### src/rtl/reg_share_arbiter.sv
// Round-robin arbiter and write sequencer in front of one shared W-bit register.
// Supports bounded lock bursts; all outputs are registered.
module reg_share_arbiter #(
    parameter int N        = 4,
    parameter int W        = 4,
    parameter int HOLD_MAX = 4,
    localparam int OW      = (N > 1) ? $clog2(N) : 1
) (
    input  logic           clk,
    input  logic           rst,
    input  logic           clr,
    input  logic [N-1:0]   req,
    input  logic [N-1:0]   lock,
    input  logic [N*W-1:0] wdata,
    output logic [W-1:0]   q,
    output logic           q_valid,
    output logic [N-1:0]   gnt,
    output logic [OW-1:0]  owner
);

    localparam int HCW = (HOLD_MAX > 1) ? $clog2(HOLD_MAX) : 1;
    localparam logic [HCW-1:0] HOLD_LAST = HCW'(HOLD_MAX - 1);
    localparam logic [OW-1:0]  LAST_IDX  = OW'(N - 1);

    typedef enum logic {
        IDLE,
        OWNED
    } state_t;

    state_t          state_reg, state_next;
    logic [W-1:0]    q_reg, q_next;
    logic            q_valid_reg, q_valid_next;
    logic [N-1:0]    gnt_reg, gnt_next;
    logic [OW-1:0]   owner_reg, owner_next;
    logic [OW-1:0]   ptr_reg, ptr_next;
    logic [HCW-1:0]  hold_cnt_reg, hold_cnt_next;

    logic [W-1:0]    wdata_arr [N];
    logic [N-1:0]    at_or_above_ptr;
    logic [N-1:0]    masked_req;
    logic [N-1:0]    pick;
    logic [OW-1:0]   win_idx;
    logic [N-1:0]    win_onehot;
    logic [OW-1:0]   ptr_after_win;
    logic            hold_ok;

    genvar gi;
    generate
        for (gi = 0; gi < N; gi++) begin : g_slice
            assign wdata_arr[gi]       = wdata[gi*W +: W];
            assign at_or_above_ptr[gi] = (int'(ptr_reg) <= gi);
        end
    endgenerate

    // Requests at or above ptr take precedence; if none, wrap to the lowest index.
    assign masked_req = req & at_or_above_ptr;
    assign pick       = (|masked_req) ? masked_req : req;

    always_comb begin
        win_idx = '0;
        for (int i = N - 1; i >= 0; i--) begin
            if (pick[i]) begin
                win_idx = OW'(i);
            end
        end
    end

    assign win_onehot    = {{(N-1){1'b0}}, 1'b1} << win_idx;
    assign ptr_after_win = (win_idx == LAST_IDX) ? '0 : win_idx + 1'b1;

    assign hold_ok = (state_reg == OWNED) && req[owner_reg] && lock[owner_reg]
                     && (hold_cnt_reg < HOLD_LAST);

    always_comb begin
        state_next    = state_reg;
        q_next        = q_reg;
        q_valid_next  = q_valid_reg;
        gnt_next      = gnt_reg;
        owner_next    = owner_reg;
        ptr_next      = ptr_reg;
        hold_cnt_next = hold_cnt_reg;

        if (clr) begin
            q_next        = '0;
            q_valid_next  = 1'b0;
            gnt_next      = '0;
            hold_cnt_next = '0;
            state_next    = IDLE;
        end else if (hold_ok) begin
            q_next        = wdata_arr[owner_reg];
            hold_cnt_next = hold_cnt_reg + 1'b1;
            state_next    = OWNED;
        end else if (|req) begin
            q_next        = wdata_arr[win_idx];
            q_valid_next  = 1'b1;
            gnt_next      = win_onehot;
            owner_next    = win_idx;
            ptr_next      = ptr_after_win;
            hold_cnt_next = '0;
            state_next    = lock[win_idx] ? OWNED : IDLE;
        end else begin
            gnt_next      = '0;
            hold_cnt_next = '0;
            state_next    = IDLE;
        end
    end

    always_ff @(posedge clk or negedge rst) begin
        if (!rst) begin
            state_reg    <= IDLE;
            q_reg        <= '0;
            q_valid_reg  <= 1'b0;
            gnt_reg      <= '0;
            owner_reg    <= '0;
            ptr_reg      <= '0;
            hold_cnt_reg <= '0;
        end else begin
            state_reg    <= state_next;
            q_reg        <= q_next;
            q_valid_reg  <= q_valid_next;
            gnt_reg      <= gnt_next;
            owner_reg    <= owner_next;
            ptr_reg      <= ptr_next;
            hold_cnt_reg <= hold_cnt_next;
        end
    end

    assign q       = q_reg;
    assign q_valid = q_valid_reg;
    assign gnt     = gnt_reg;
    assign owner   = owner_reg;

endmodule
### config.mk
export PLATFORM = asap7
export DESIGN_NAME = reg_share_arbiter
export DESIGN_NICKNAME = d
export VERILOG_FILES = /design/src/rtl/reg_share_arbiter.sv
export SDC_FILE = /design/constraint.sdc
export NUM_CORES = 1
export LEC_CHECK = 0
export BUFFER_PORTS_ARGS = -buffer_cell BUFx2_ASAP7_75t_R
export CAP_MARGIN = 10
export CORE_ASPECT_RATIO = 1.25
export CORE_MARGIN = 1
export CORE_UTILIZATION = 40
export CORNER = TC
export CTS_BUF_LIST = BUFx8_ASAP7_75t_R
export DETAILED_ROUTE_END_ITERATION = 10
export PLACE_DENSITY = 0.77
export SYNTH_ARGS = -nofsm -noshare
export SYNTH_HDL_FRONTEND = slang
export SYNTH_SLANG_ARGS = --single-unit
### constraint.sdc
# times in ps, capacitances in fF
create_clock -name clk -period 245 [get_ports clk]
set_input_delay 24.5 -clock clk [delete_from_list [all_inputs] [get_ports clk]]
set_output_delay 24.5 -clock clk [all_outputs]
set_load 2 [all_outputs]
==> results of run 1 <==
==> cell type report <==
cell class,instances,area (um2)
Tap cell,56,1.63
Inverter,27,1.33
Fill cell,273,19.5
Timing Repair Buffer,66,5.63
Tie cell,16,0.700
Clock buffer,4,0.700
Multi-Input combinational cell,112,11.8
Sequential cell,16,6.07
==> per-stage QoR <==
step	instances	utilization, %
after CTS	297	58.6
after floorplan	177	-
final	297	58.9
after global routing	297	58.9
after global placement	288	56.0
after detailed placement	288	56.0
==> repair_timing <==
item	4_1_cts	5_1_grt
endpoints found under the setup margin	12	15
setup buffers	3	1
cloned	1	0
endpoints found under the hold margin	16	0
gates resized for setup	1	2
hold buffers	1	0
pin swaps	19	6
==> logic make-up after synthesis <==
family	synth area share (%)
and+or+nand+nor	25.7
other	0.221
AOI/OAI and AO/OA	33.0
buffers and inverters	10.5
DFF	30.6
==> critical path, delay by kind of cell (launching register included) <==
family	cells	cell delay (ps)
compound gates	3	100
buf+inv	1	26
flops	1	60
simple gates	3	73
==> where the power goes <==
| group | internal, mW | total (mW) | switching, mW |
|---|---|---|---|
| registers | 0.0912 | 0.103 | 0.0114 |
| logic | 0.171 | 0.326 | 0.155 |
| clock network | 0.0552 | 0.0810 | 0.0259 |
==> placed cells by master, fill, tap and decap left out, types with 3 or more instances in the layout <==
cell type | synthesis | layout
BUFx6f_ASAP7_75t_R | 2 | 7
DFFASRHQNx1_ASAP7_75t_R | 16 | 16
INVx1_ASAP7_75t_R | 24 | 23
BUFx8_ASAP7_75t_R | 1 | 4
AND2x2_ASAP7_75t_R | 11 | 10
OR2x2_ASAP7_75t_R | 7 | 7
OA21x2_ASAP7_75t_R | 5 | 5
OAI21x1_ASAP7_75t_R | 8 | 8
AOI21x1_ASAP7_75t_R | 3 | 3
BUFx2_ASAP7_75t_R | 2 | 38
NAND2x1_ASAP7_75t_R | 8 | 8
AOI211x1_ASAP7_75t_R | 3 | 3
OA211x2_ASAP7_75t_R | 8 | 8
AND3x1_ASAP7_75t_R | 15 | 15
OA22x2_ASAP7_75t_R | 4 | 4
AO32x1_ASAP7_75t_R | 3 | 3
AO21x1_ASAP7_75t_R | 13 | 13
AO221x1_ASAP7_75t_R | 3 | 3
OR3x1_ASAP7_75t_R | 4 | 4
BUFx3_ASAP7_75t_R | 1 | 21
NOR2x1_ASAP7_75t_R | 6 | 6
TIEHIx1_ASAP7_75t_R | 1 | 16
==> layer usage <==
| layer | wire, um | up-vias | track usage, % | share of wire, % |
|---|---|---|---|---|
| M6 | 0 | 0 | 0 | 0 |
| M4 | 50 | 32 | 1.84 | 11 |
| M3 | 233 | 131 | 15.1 | 52 |
| M2 | 151 | 905 | 15.1 | 33 |
| M1 | - | 710 | - | - |
| M5 | 17 | 2 | 2.45 | 3.8 |
| M7 | 0 | - | 0 | 0 |
==> worst max-delay path by stage <==
stage               start    to  slack [ps]  cells after the start
2_1_floorplan  ptr_reg[1]  q[0]         -15                      7
3_3_place_gp   ptr_reg[1]  q[1]         -18                      7
3_5_place_dp   ptr_reg[1]  q[1]         -21                      7
4_1_cts        ptr_reg[1]  q[1]         -21                      7
5_1_grt        ptr_reg[1]  q[1]         -26                      7
6_report       ptr_reg[1]  q[1]         -21                      7
==> results.yml, run 1 <==
outcome:
  status: "finished, violations left"
  failed_checks: "setup timing"
clocking:
  cts_tree: "done"
  cts_max_level: 1
  worstSkewPairLatency_ps: 43
  number_of_buffers_created_by_cts: 3
  clockBufferDepth: 2
  clkSinkCount: 16
  clk_transition_reported_paths_ps: 13
  cts.root.buffer_cell: "BUFx8_ASAP7_75t_R"
placed_design:
  place_hpwl_um: 360
  area_after_dpl_um2: 26.5
  dpl_worst_slack_ps: -21.1
  numPortBuffers: 37
  finalWeightedCongestion: 0.510
logic_synthesis:
  ys_seq_elements: 16
  syn-cell-area_um2: 19.8
  syn-mean-instance-area_um2: 0.122
  synth.yosys.warnings: 1
  synth_largest_type_area_fraction_pct: 30.6
  ys_async_sr_fraction_pct: 100
  post_synth_most_frequent_cells: "24 x INVx1_ASAP7_75t_R, 16 x DFFASRHQNx1_ASAP7_75t_R, 15 x AND3x1_ASAP7_75t_R"
  synth.top_cells.by_area: "DFFASRHQNx1_ASAP7_75t_R 31%, AND3x1_ASAP7_75t_R 6.6%, AO21x1_ASAP7_75t_R 5.7%"
  synth-main-ff-cell: "DFFASRHQNx1_ASAP7_75t_R"
  yosys.area.top_type: "DFFASRHQNx1_ASAP7_75t_R"
  post_synthesis_sequential_area_ratio_pct: 30.6
  ys_types: 33
  post-synth-top-count-cell: "INVx1_ASAP7_75t_R"
  synthesis.instances: 162
layout:
  area_delta_synth_final_pct: 40.7
  layout-drive-gt1-share_pct: 46.5
  final_net_count: 269
  stdcell_area_um2: 27.9
  diodes: 0
timing:
  finalSetupTns_ps: -129
  min_period_over_period_pct: 109
  slew_violations: 0
  min_clock_period_post_route_ps: 266
  grt_setup_unrepaired: "yes"
  final_critical_path_setup_slack_ps: -20.9
  report.final.setup_viol: 15
  whs_ps: 1.04
  final.setup_skew_ps: 1.25
  worst_pin_slew_ps: 70.4
  slew_headroom_pct: 78.0
  hold_viol_final: 0
  fmaxAchievable_mhz: 3760
setup_path:
  critical_register_to_register_path_endpoint: "q[1]"
  setup.worst_path.start_class: "flip-flop"
  regToRegSetupSlack_ps: -21
  cp_cell_sequence: "BUFx6f > AND2x4 > AO21x1 > AO221x2 > AND3x1 > OR4x1 > AO32x1"
  critical_path_class: "reg -> reg"
  worstPathMaxFanout: 7
  slowest_stage_delay_cp_ps: 60
  rr_worst_depth: 7
  endpoint_kind: "flip-flop"
  crit_slowest_cell: "DFFASRHQNx1_ASAP7_75t_R"
  worst_ep_arrival_time_ps: 304
  cp.required_ps: 283
  worstReg2RegStart: "ptr_reg[1]"
hold_path:
  min_delay_worst_endpoint: "hold_cnt_reg[1]"
  hold_depth: 2
  hold_path_startpoint: "clr"
  worst_hold_path_type: "in -> reg"
die:
  fp.coreArea_um2: 47.4
  fp.dieW_um: 8.30
  design.portCount: 38
  row_count: 28
  die_area_um2: 81.9
  floorplan.initialDensity_pct: 41.8
  floorplan.die.height_um: 9.87
global_route:
  grt_start_max_net_pins: 17
  grt_first_pass_wirelength_um: 740
  leftover_overflow_at_the_end_of_global_routing: 0
  groute.usage.overall_pct: 7.12
  grt_pass1_vias: 1694
drt:
  wl_per_cell_um: 1.52
  post_drt_via_cell_ratio: 5.99
  drt_pass1_iterations: 4
  via_count: 1780
  post-route-drc-count: 0
  drt_iter0_markers: 27
  postRouteAntennaNets: 0
  drt_wl_total_um: 452
run:
  maxCapViolations: 0
pwr:
  post-layout-total-power_mw: 0.509
  cellLeakagePower_nw: 21.0
  vdd.ir_drop.worst_uv: 5170
  power_density_cells_nw_per_um2: 18300
Note: power is estimated with default switching activity, not from simulation.
==> inputs of run 2 (changes only) <==
--- a/config.mk
+++ b/config.mk
@@ -9,11 +9,12 @@
 export CAP_MARGIN = 10
 export CORE_ASPECT_RATIO = 1.25
 export CORE_MARGIN = 1
-export CORE_UTILIZATION = 40
+export CORE_UTILIZATION = 30
 export CORNER = TC
-export CTS_BUF_LIST = BUFx8_ASAP7_75t_R
+export CTS_BUF_LIST = BUFx2_ASAP7_75t_R BUFx4_ASAP7_75t_R BUFx8_ASAP7_75t_R
+export CTS_CLUSTER_SIZE = 24
 export DETAILED_ROUTE_END_ITERATION = 10
-export PLACE_DENSITY = 0.77
+export PLACE_DENSITY = 0.64
 export SYNTH_ARGS = -nofsm -noshare
 export SYNTH_HDL_FRONTEND = slang
 export SYNTH_SLANG_ARGS = --single-unit
==> run 2 against run 1 <==
The run still ends with setup timing unresolved. First-iteration DRC count fell by 41%. Maximum frequency fell by 1.3%. Sequential share of layout area fell by 0.27 points. Final cell count rose by 5.1%. Flip-flop and latch count did not move. Register-to-register slack got worse by 4 ps. Worst hold slack improved by 9.6 ps. Combinational power barely moved. Count of clock-buffer cells in the layout did not move. Critical endpoint is now q[0].
==> results.yml, run 2 (synthesis results as in run 1) <==
outcome:
  status: "finished, violations left"
  failed_checks: "setup timing"
setup_path:
  timing.critical_path.from: "ptr_reg[1]"
  endpoint_kind: "flip-flop"
  worstPathMaxFanout: 6
  cp.required_ps: 287
  rr_worst_depth: 7
  regToRegSetupSlack_ps: -24
  slowest_stage_delay_cp_ps: 64
  setup.worst_path.start_class: "flip-flop"
  critical_path_class: "reg -> reg"
  path_buf_inv: 1
  cp-endpoint: "q[0]"
  worst_path_dominant_cell_family: "compound AO/OA/AOI/OAI gates"
  worst_ep_arrival_time_ps: 311
  crit_slowest_cell: "DFFASRHQNx1_ASAP7_75t_R"
  worstReg2RegStart: "ptr_reg[1]"
  cp_cell_sequence: "BUFx6f > AND2x4 > AO21x1 > AO221x2 > AND3x1 > OR4x1 > AO32x1"
  worst-path-stages: 7
  critical_register_to_register_path_endpoint: "q[0]"
drt:
  drt_pass1_iterations: 2
  postRouteAntennaNets: 0
  via_count: 1818
  post_drt_via_cell_ratio: 5.83
  wl_per_cell_um: 1.54
  post-route-drc-count: 0
  drt_iter0_markers: 16
  drt_wl_total_um: 481
timing:
  slew_violations: 0
  worst_pin_slew_ps: 73.4
  final.setup_skew_ps: 4.12
  slew_headroom_pct: 77.0
  fmaxAchievable_mhz: 3710
  final_critical_path_setup_slack_ps: -24.4
  grt_setup_unrepaired: "yes"
  whs_ps: 10.6
  finalSetupTns_ps: -198
  min_period_over_period_pct: 110
  hold_viol_final: 0
  report.final.setup_viol: 15
  min_clock_period_post_route_ps: 269
clocking:
  number_of_buffers_created_by_cts: 3
  cts.root.buffer_cell: "BUFx2_ASAP7_75t_R"
  cts_max_level: 1
  clkSinkCount: 16
  clockBufferDepth: 2
  cts_tree: "done"
  clk_transition_reported_paths_ps: 29
  worstSkewPairLatency_ps: 44
global_route:
  grt_start_max_net_pins: 17
  groute.usage.overall_pct: 5.95
  grt_first_pass_wirelength_um: 795
  leftover_overflow_at_the_end_of_global_routing: 0
  grt_pass1_vias: 1765
hold_path:
  worst_hold_path_type: "in -> reg"
  hold_depth: 3
layout:
  multi_input_area_um2: 11.9
  num-fill-cells: 339
  layout_common_cells: "43 x BUFx2_ASAP7_75t_R, 26 x BUFx3_ASAP7_75t_R, 23 x INVx1_ASAP7_75t_R"
  sequential_cell_area_um2: 6.07
  layout.cells.most_common: "BUFx2_ASAP7_75t_R"
  layout-drive-gt1-share_pct: 48.4
  area_delta_synth_final_pct: 42.5
  final_net_count: 274
  diodes: 0
  post-route-util_pct: 43.8
die:
  floorplan.die.height_um: 11.1
  die_area_um2: 103
  fp.coreArea_um2: 64.5
  fp.dieW_um: 9.27
  row_count: 33
  floorplan.initialDensity_pct: 30.7
  design.portCount: 38
pwr:
  power_density_cells_nw_per_um2: 17100
  cellLeakagePower_nw: 20.8
  post-layout-total-power_mw: 0.483
  vdd.ir_drop.worst_uv: 3130
placed_design:
  place_hpwl_um: 380
  numPortBuffers: 37
  finalWeightedCongestion: 0.518
run:
  maxCapViolations: 0
## run 2: cell count changes in the layout (fill, tap and decap cells not counted)
| cell | change |
|---|---|
| AO32x1_ASAP7_75t_R | -1 |
| AO32x2_ASAP7_75t_R | +1 |
| BUFx2_ASAP7_75t_R | +5 |
| BUFx3_ASAP7_75t_R | +5 |
| BUFx6f_ASAP7_75t_R | -2 |
| BUFx8_ASAP7_75t_R | -3 |
| NOR2x1_ASAP7_75t_R | -1 |
| NOR2x2_ASAP7_75t_R | +1 |
## run 2: area by class of cell
class / instances / share of cell area [%]
multi-input combinational: 112 / 42.1
sequential: 16 / 21.5
timing repair buffer: 71 / 21.0
tap: 66 / 6.82
inverter: 27 / 4.70
tie: 16 / 2.48
clock buffer: 4 / 1.39
## run 2: timing repair
item | 4_1_cts | 5_1_grt
setup buffers | 7 | 1
gates resized for setup | 1 | 3
hold buffers | 3 | 0
cloned | 1 | 0
setup endpoints to repair | 13 | 15
hold endpoints to repair | 18 | 0
pin swaps | 10 | 6
## run 2: worst min path at each step
stage / slack, ps / endpoint / from
floorplan: 3 / gnt[0] / rst
global placement: 37 / q[1] / rst
detailed placement: 37 / q[1] / rst
CTS: 9 / hold_cnt_reg[1] / clr
global route: 9 / gnt[0] / clr
finish: 11 / hold_cnt_reg[1] / clr
## run 2: power breakdown
part           total [mW]  switching (mW)  internal [mW]
registers           0.104          0.0132         0.0904
clock network      0.0515          0.0253         0.0263
logic               0.328           0.155          0.173
## run 2: per-layer routing
metal / routed length (um) / share of wire, % / track usage (%) / vias to the layer above
M7: 0 / 0 / 0 / -
M6: 0 / 0 / 0 / 0
M5: 25 / 5.2 / 2.93 / 0
M4: 38 / 7.9 / 0.949 / 26
M3: 239 / 50 / 12.6 / 109
M2: 177 / 37 / 12.4 / 963
M1: - / - / - / 720
## run 2: tightest hold or removal path, delay by kind of cell
kind | cells | cell delay, ps
buffers and inverters | 2 | 36
AO/OA/AOI/OAI | 1 | 12
## run 2: metrics by stage
stage               cells  worst slack [ps]  area [um2]
detailed placement    296             -21.8        26.6
floorplan             177             -14.5        20.6
CTS                   311             -22.9        28.0
finish                312             -24.4        28.2
global placement      296             -20.1        26.6
global route          312             -32.5        28.2
==> inputs of run 3 (changes only) <==
--- a/config.mk
+++ b/config.mk
@@ -14,7 +14,7 @@
 export CTS_BUF_LIST = BUFx2_ASAP7_75t_R BUFx4_ASAP7_75t_R BUFx8_ASAP7_75t_R
 export CTS_CLUSTER_SIZE = 24
 export DETAILED_ROUTE_END_ITERATION = 10
-export PLACE_DENSITY = 0.64
+export PLACE_DENSITY = 0.59
 export SYNTH_ARGS = -nofsm -noshare
 export SYNTH_HDL_FRONTEND = slang
 export SYNTH_SLANG_ARGS = --single-unit
==> run 3 against run 2 <==
Largest power group unchanged. Via count shrank 1.5%. Design area is 1.3% higher. Critical path depth did not move. The run still ends with setup timing unresolved. Largest cell class unchanged.
==> results.yml, run 3 (synthesis results as in run 1) <==
outcome:
  status: "finished, violations left"
  failed_checks: "setup timing"
global_route:
  grt_pass1_vias: 1782
  grt_first_pass_wirelength_um: 804
  groute.usage.overall_pct: 6.05
  leftover_overflow_at_the_end_of_global_routing: 0
  grt_start_max_net_pins: 17
pwr:
  cellLeakagePower_nw: 21.6
  vdd.ir_drop.worst_uv: 2870
  post-layout-total-power_mw: 0.495
  power_density_cells_nw_per_um2: 17300
placed_design:
  place_hpwl_um: 394
  dpl_worst_slack_ps: -22.1
  finalWeightedCongestion: 0.512
  numPortBuffers: 37
setup_path:
  worst_ep_arrival_time_ps: 310
  crit_slowest_cell: "DFFASRHQNx1_ASAP7_75t_R"
  critical_path_class: "reg -> reg"
  worstPathMaxFanout: 6
  cp.required_ps: 287
  endpoint_kind: "flip-flop"
  cp_cell_sequence: "BUFx6f > AND2x4 > AO21x1 > AO221x2 > AND3x1 > OR4x1 > AO32x1"
  slowest_stage_delay_cp_ps: 66
  setup.worst_path.start_class: "flip-flop"
die:
  fp.coreArea_um2: 64.5
  design.portCount: 38
  floorplan.die.height_um: 11.1
  row_count: 33
  fp.dieW_um: 9.27
  floorplan.initialDensity_pct: 30.7
  die_area_um2: 103
timing:
  min_clock_period_post_route_ps: 268
  slew_violations: 0
  final_critical_path_setup_slack_ps: -23.4
  hold_viol_final: 0
  worst_pin_slew_ps: 78.4
  fmaxAchievable_mhz: 3730
  finalSetupTns_ps: -226
  grt_setup_unrepaired: "yes"
  final.setup_skew_ps: 3.88
  report.final.setup_viol: 15
  whs_ps: 7.75
  slew_headroom_pct: 75.5
  min_period_over_period_pct: 110
drt:
  drt_iter0_markers: 32
  drt_pass1_iterations: 3
  wl_per_cell_um: 1.56
  via_count: 1790
  postRouteAntennaNets: 0
  post-route-drc-count: 0
  post_drt_via_cell_ratio: 5.68
  drt_wl_total_um: 491
clocking:
  cts.root.buffer_cell: "BUFx2_ASAP7_75t_R"
  clkSinkCount: 16
  clk_transition_reported_paths_ps: 32
  cts_tree: "done"
  worstSkewPairLatency_ps: 45
  clockBufferDepth: 2
  cts_max_level: 1
  number_of_buffers_created_by_cts: 3
layout:
  num-fill-cells: 368
  diodes: 0
  layout.cells.most_common: "BUFx2_ASAP7_75t_R"
  sequential_cell_area_um2: 6.07
  final_net_count: 277
  layout_common_cells: "44 x BUFx2_ASAP7_75t_R, 25 x BUFx3_ASAP7_75t_R, 23 x INVx1_ASAP7_75t_R"
  post-route-util_pct: 44.3
  area_delta_synth_final_pct: 44.3
  multi_input_area_um2: 11.7
  layout-drive-gt1-share_pct: 49.0
hold_path:
  worst_hold_path_type: "in -> reg"
run:
  maxCapViolations: 0
==> run 3: cell count changes in the layout (fill, tap and decap cells not counted) <==
cell	change
BUFx6f_ASAP7_75t_R	+4
BUFx2_ASAP7_75t_R	+1
BUFx3_ASAP7_75t_R	-1
NOR2x1_ASAP7_75t_R	+1
NOR2x2_ASAP7_75t_R	-1
OAI22x1_ASAP7_75t_R	-1
==> run 3: stage by stage <==
stage,instances,instance area [um2]
finish,315,28.6
detailed placement,302,27.2
floorplan,177,20.6
global placement,302,27.2
global route,315,28.6
CTS,314,28.5
==> run 3: worst max-delay path, delay by kind of cell (launching register included) <==
kind            cells  cell delay, ps
simple gates        3              74
flops               1              66
compound gates      3              97
buf+inv             1              26
==> run 3: final timing paths <==
kind / to / startpoint / depth (start not counted) / slack (ps)
worst max register to register: q[0] / ptr_reg[1] / 7 / -23
worst min register to register: q_valid / q_valid / 2 / 67
worst min-delay path: hold_cnt_reg[1] / clr / 3 / 8
min in group asynchronous: q[1] / rst / 3 / 13
worst max-delay path: q[0] / ptr_reg[1] / 7 / -23
max in group asynchronous: ptr_reg[0] / rst / 3 / 207
==> run 3: final cells by class <==
cell class	count	share of cell area (%)
clock buffers	4	1.38
well taps	66	6.73
multi-input cells	111	40.9
flip-flops and latches	16	21.2
inverters	27	4.64
tie cells	16	2.45
repair buffers	75	22.7
==> run 3: repair_timing <==
item                                   in CTS  in global routing
setup buffers                               4                  1
endpoints found under the hold margin      18                  0
cloned                                      1                  0
hold buffers                                3                  0
setup endpoints to repair                  13                 15
gates resized for setup                     3                  1
pin swaps                                   5                 11
==> run 3: report_power, final <==
part           switching, mW  total, mW  internal, mW  leakage (nW)
Sequential            0.0120      0.102        0.0903          2.59
Combinational          0.156      0.339         0.183          18.5
Clock                 0.0265     0.0528        0.0263         0.443
==> run 3: per-layer routing <==
layer / vias up / track usage (%) / routed length [um] / part of all wire [%]
M4: 22 / 0.870 / 29 / 5.9
M3: 78 / 12.6 / 247 / 50
M7: - / 0 / 0 / 0
M1: 723 / - / - / -
M6: 0 / 0 / 0 / 0
M5: 0 / 2.64 / 22 / 4.5
M2: 967 / 13.3 / 191 / 39
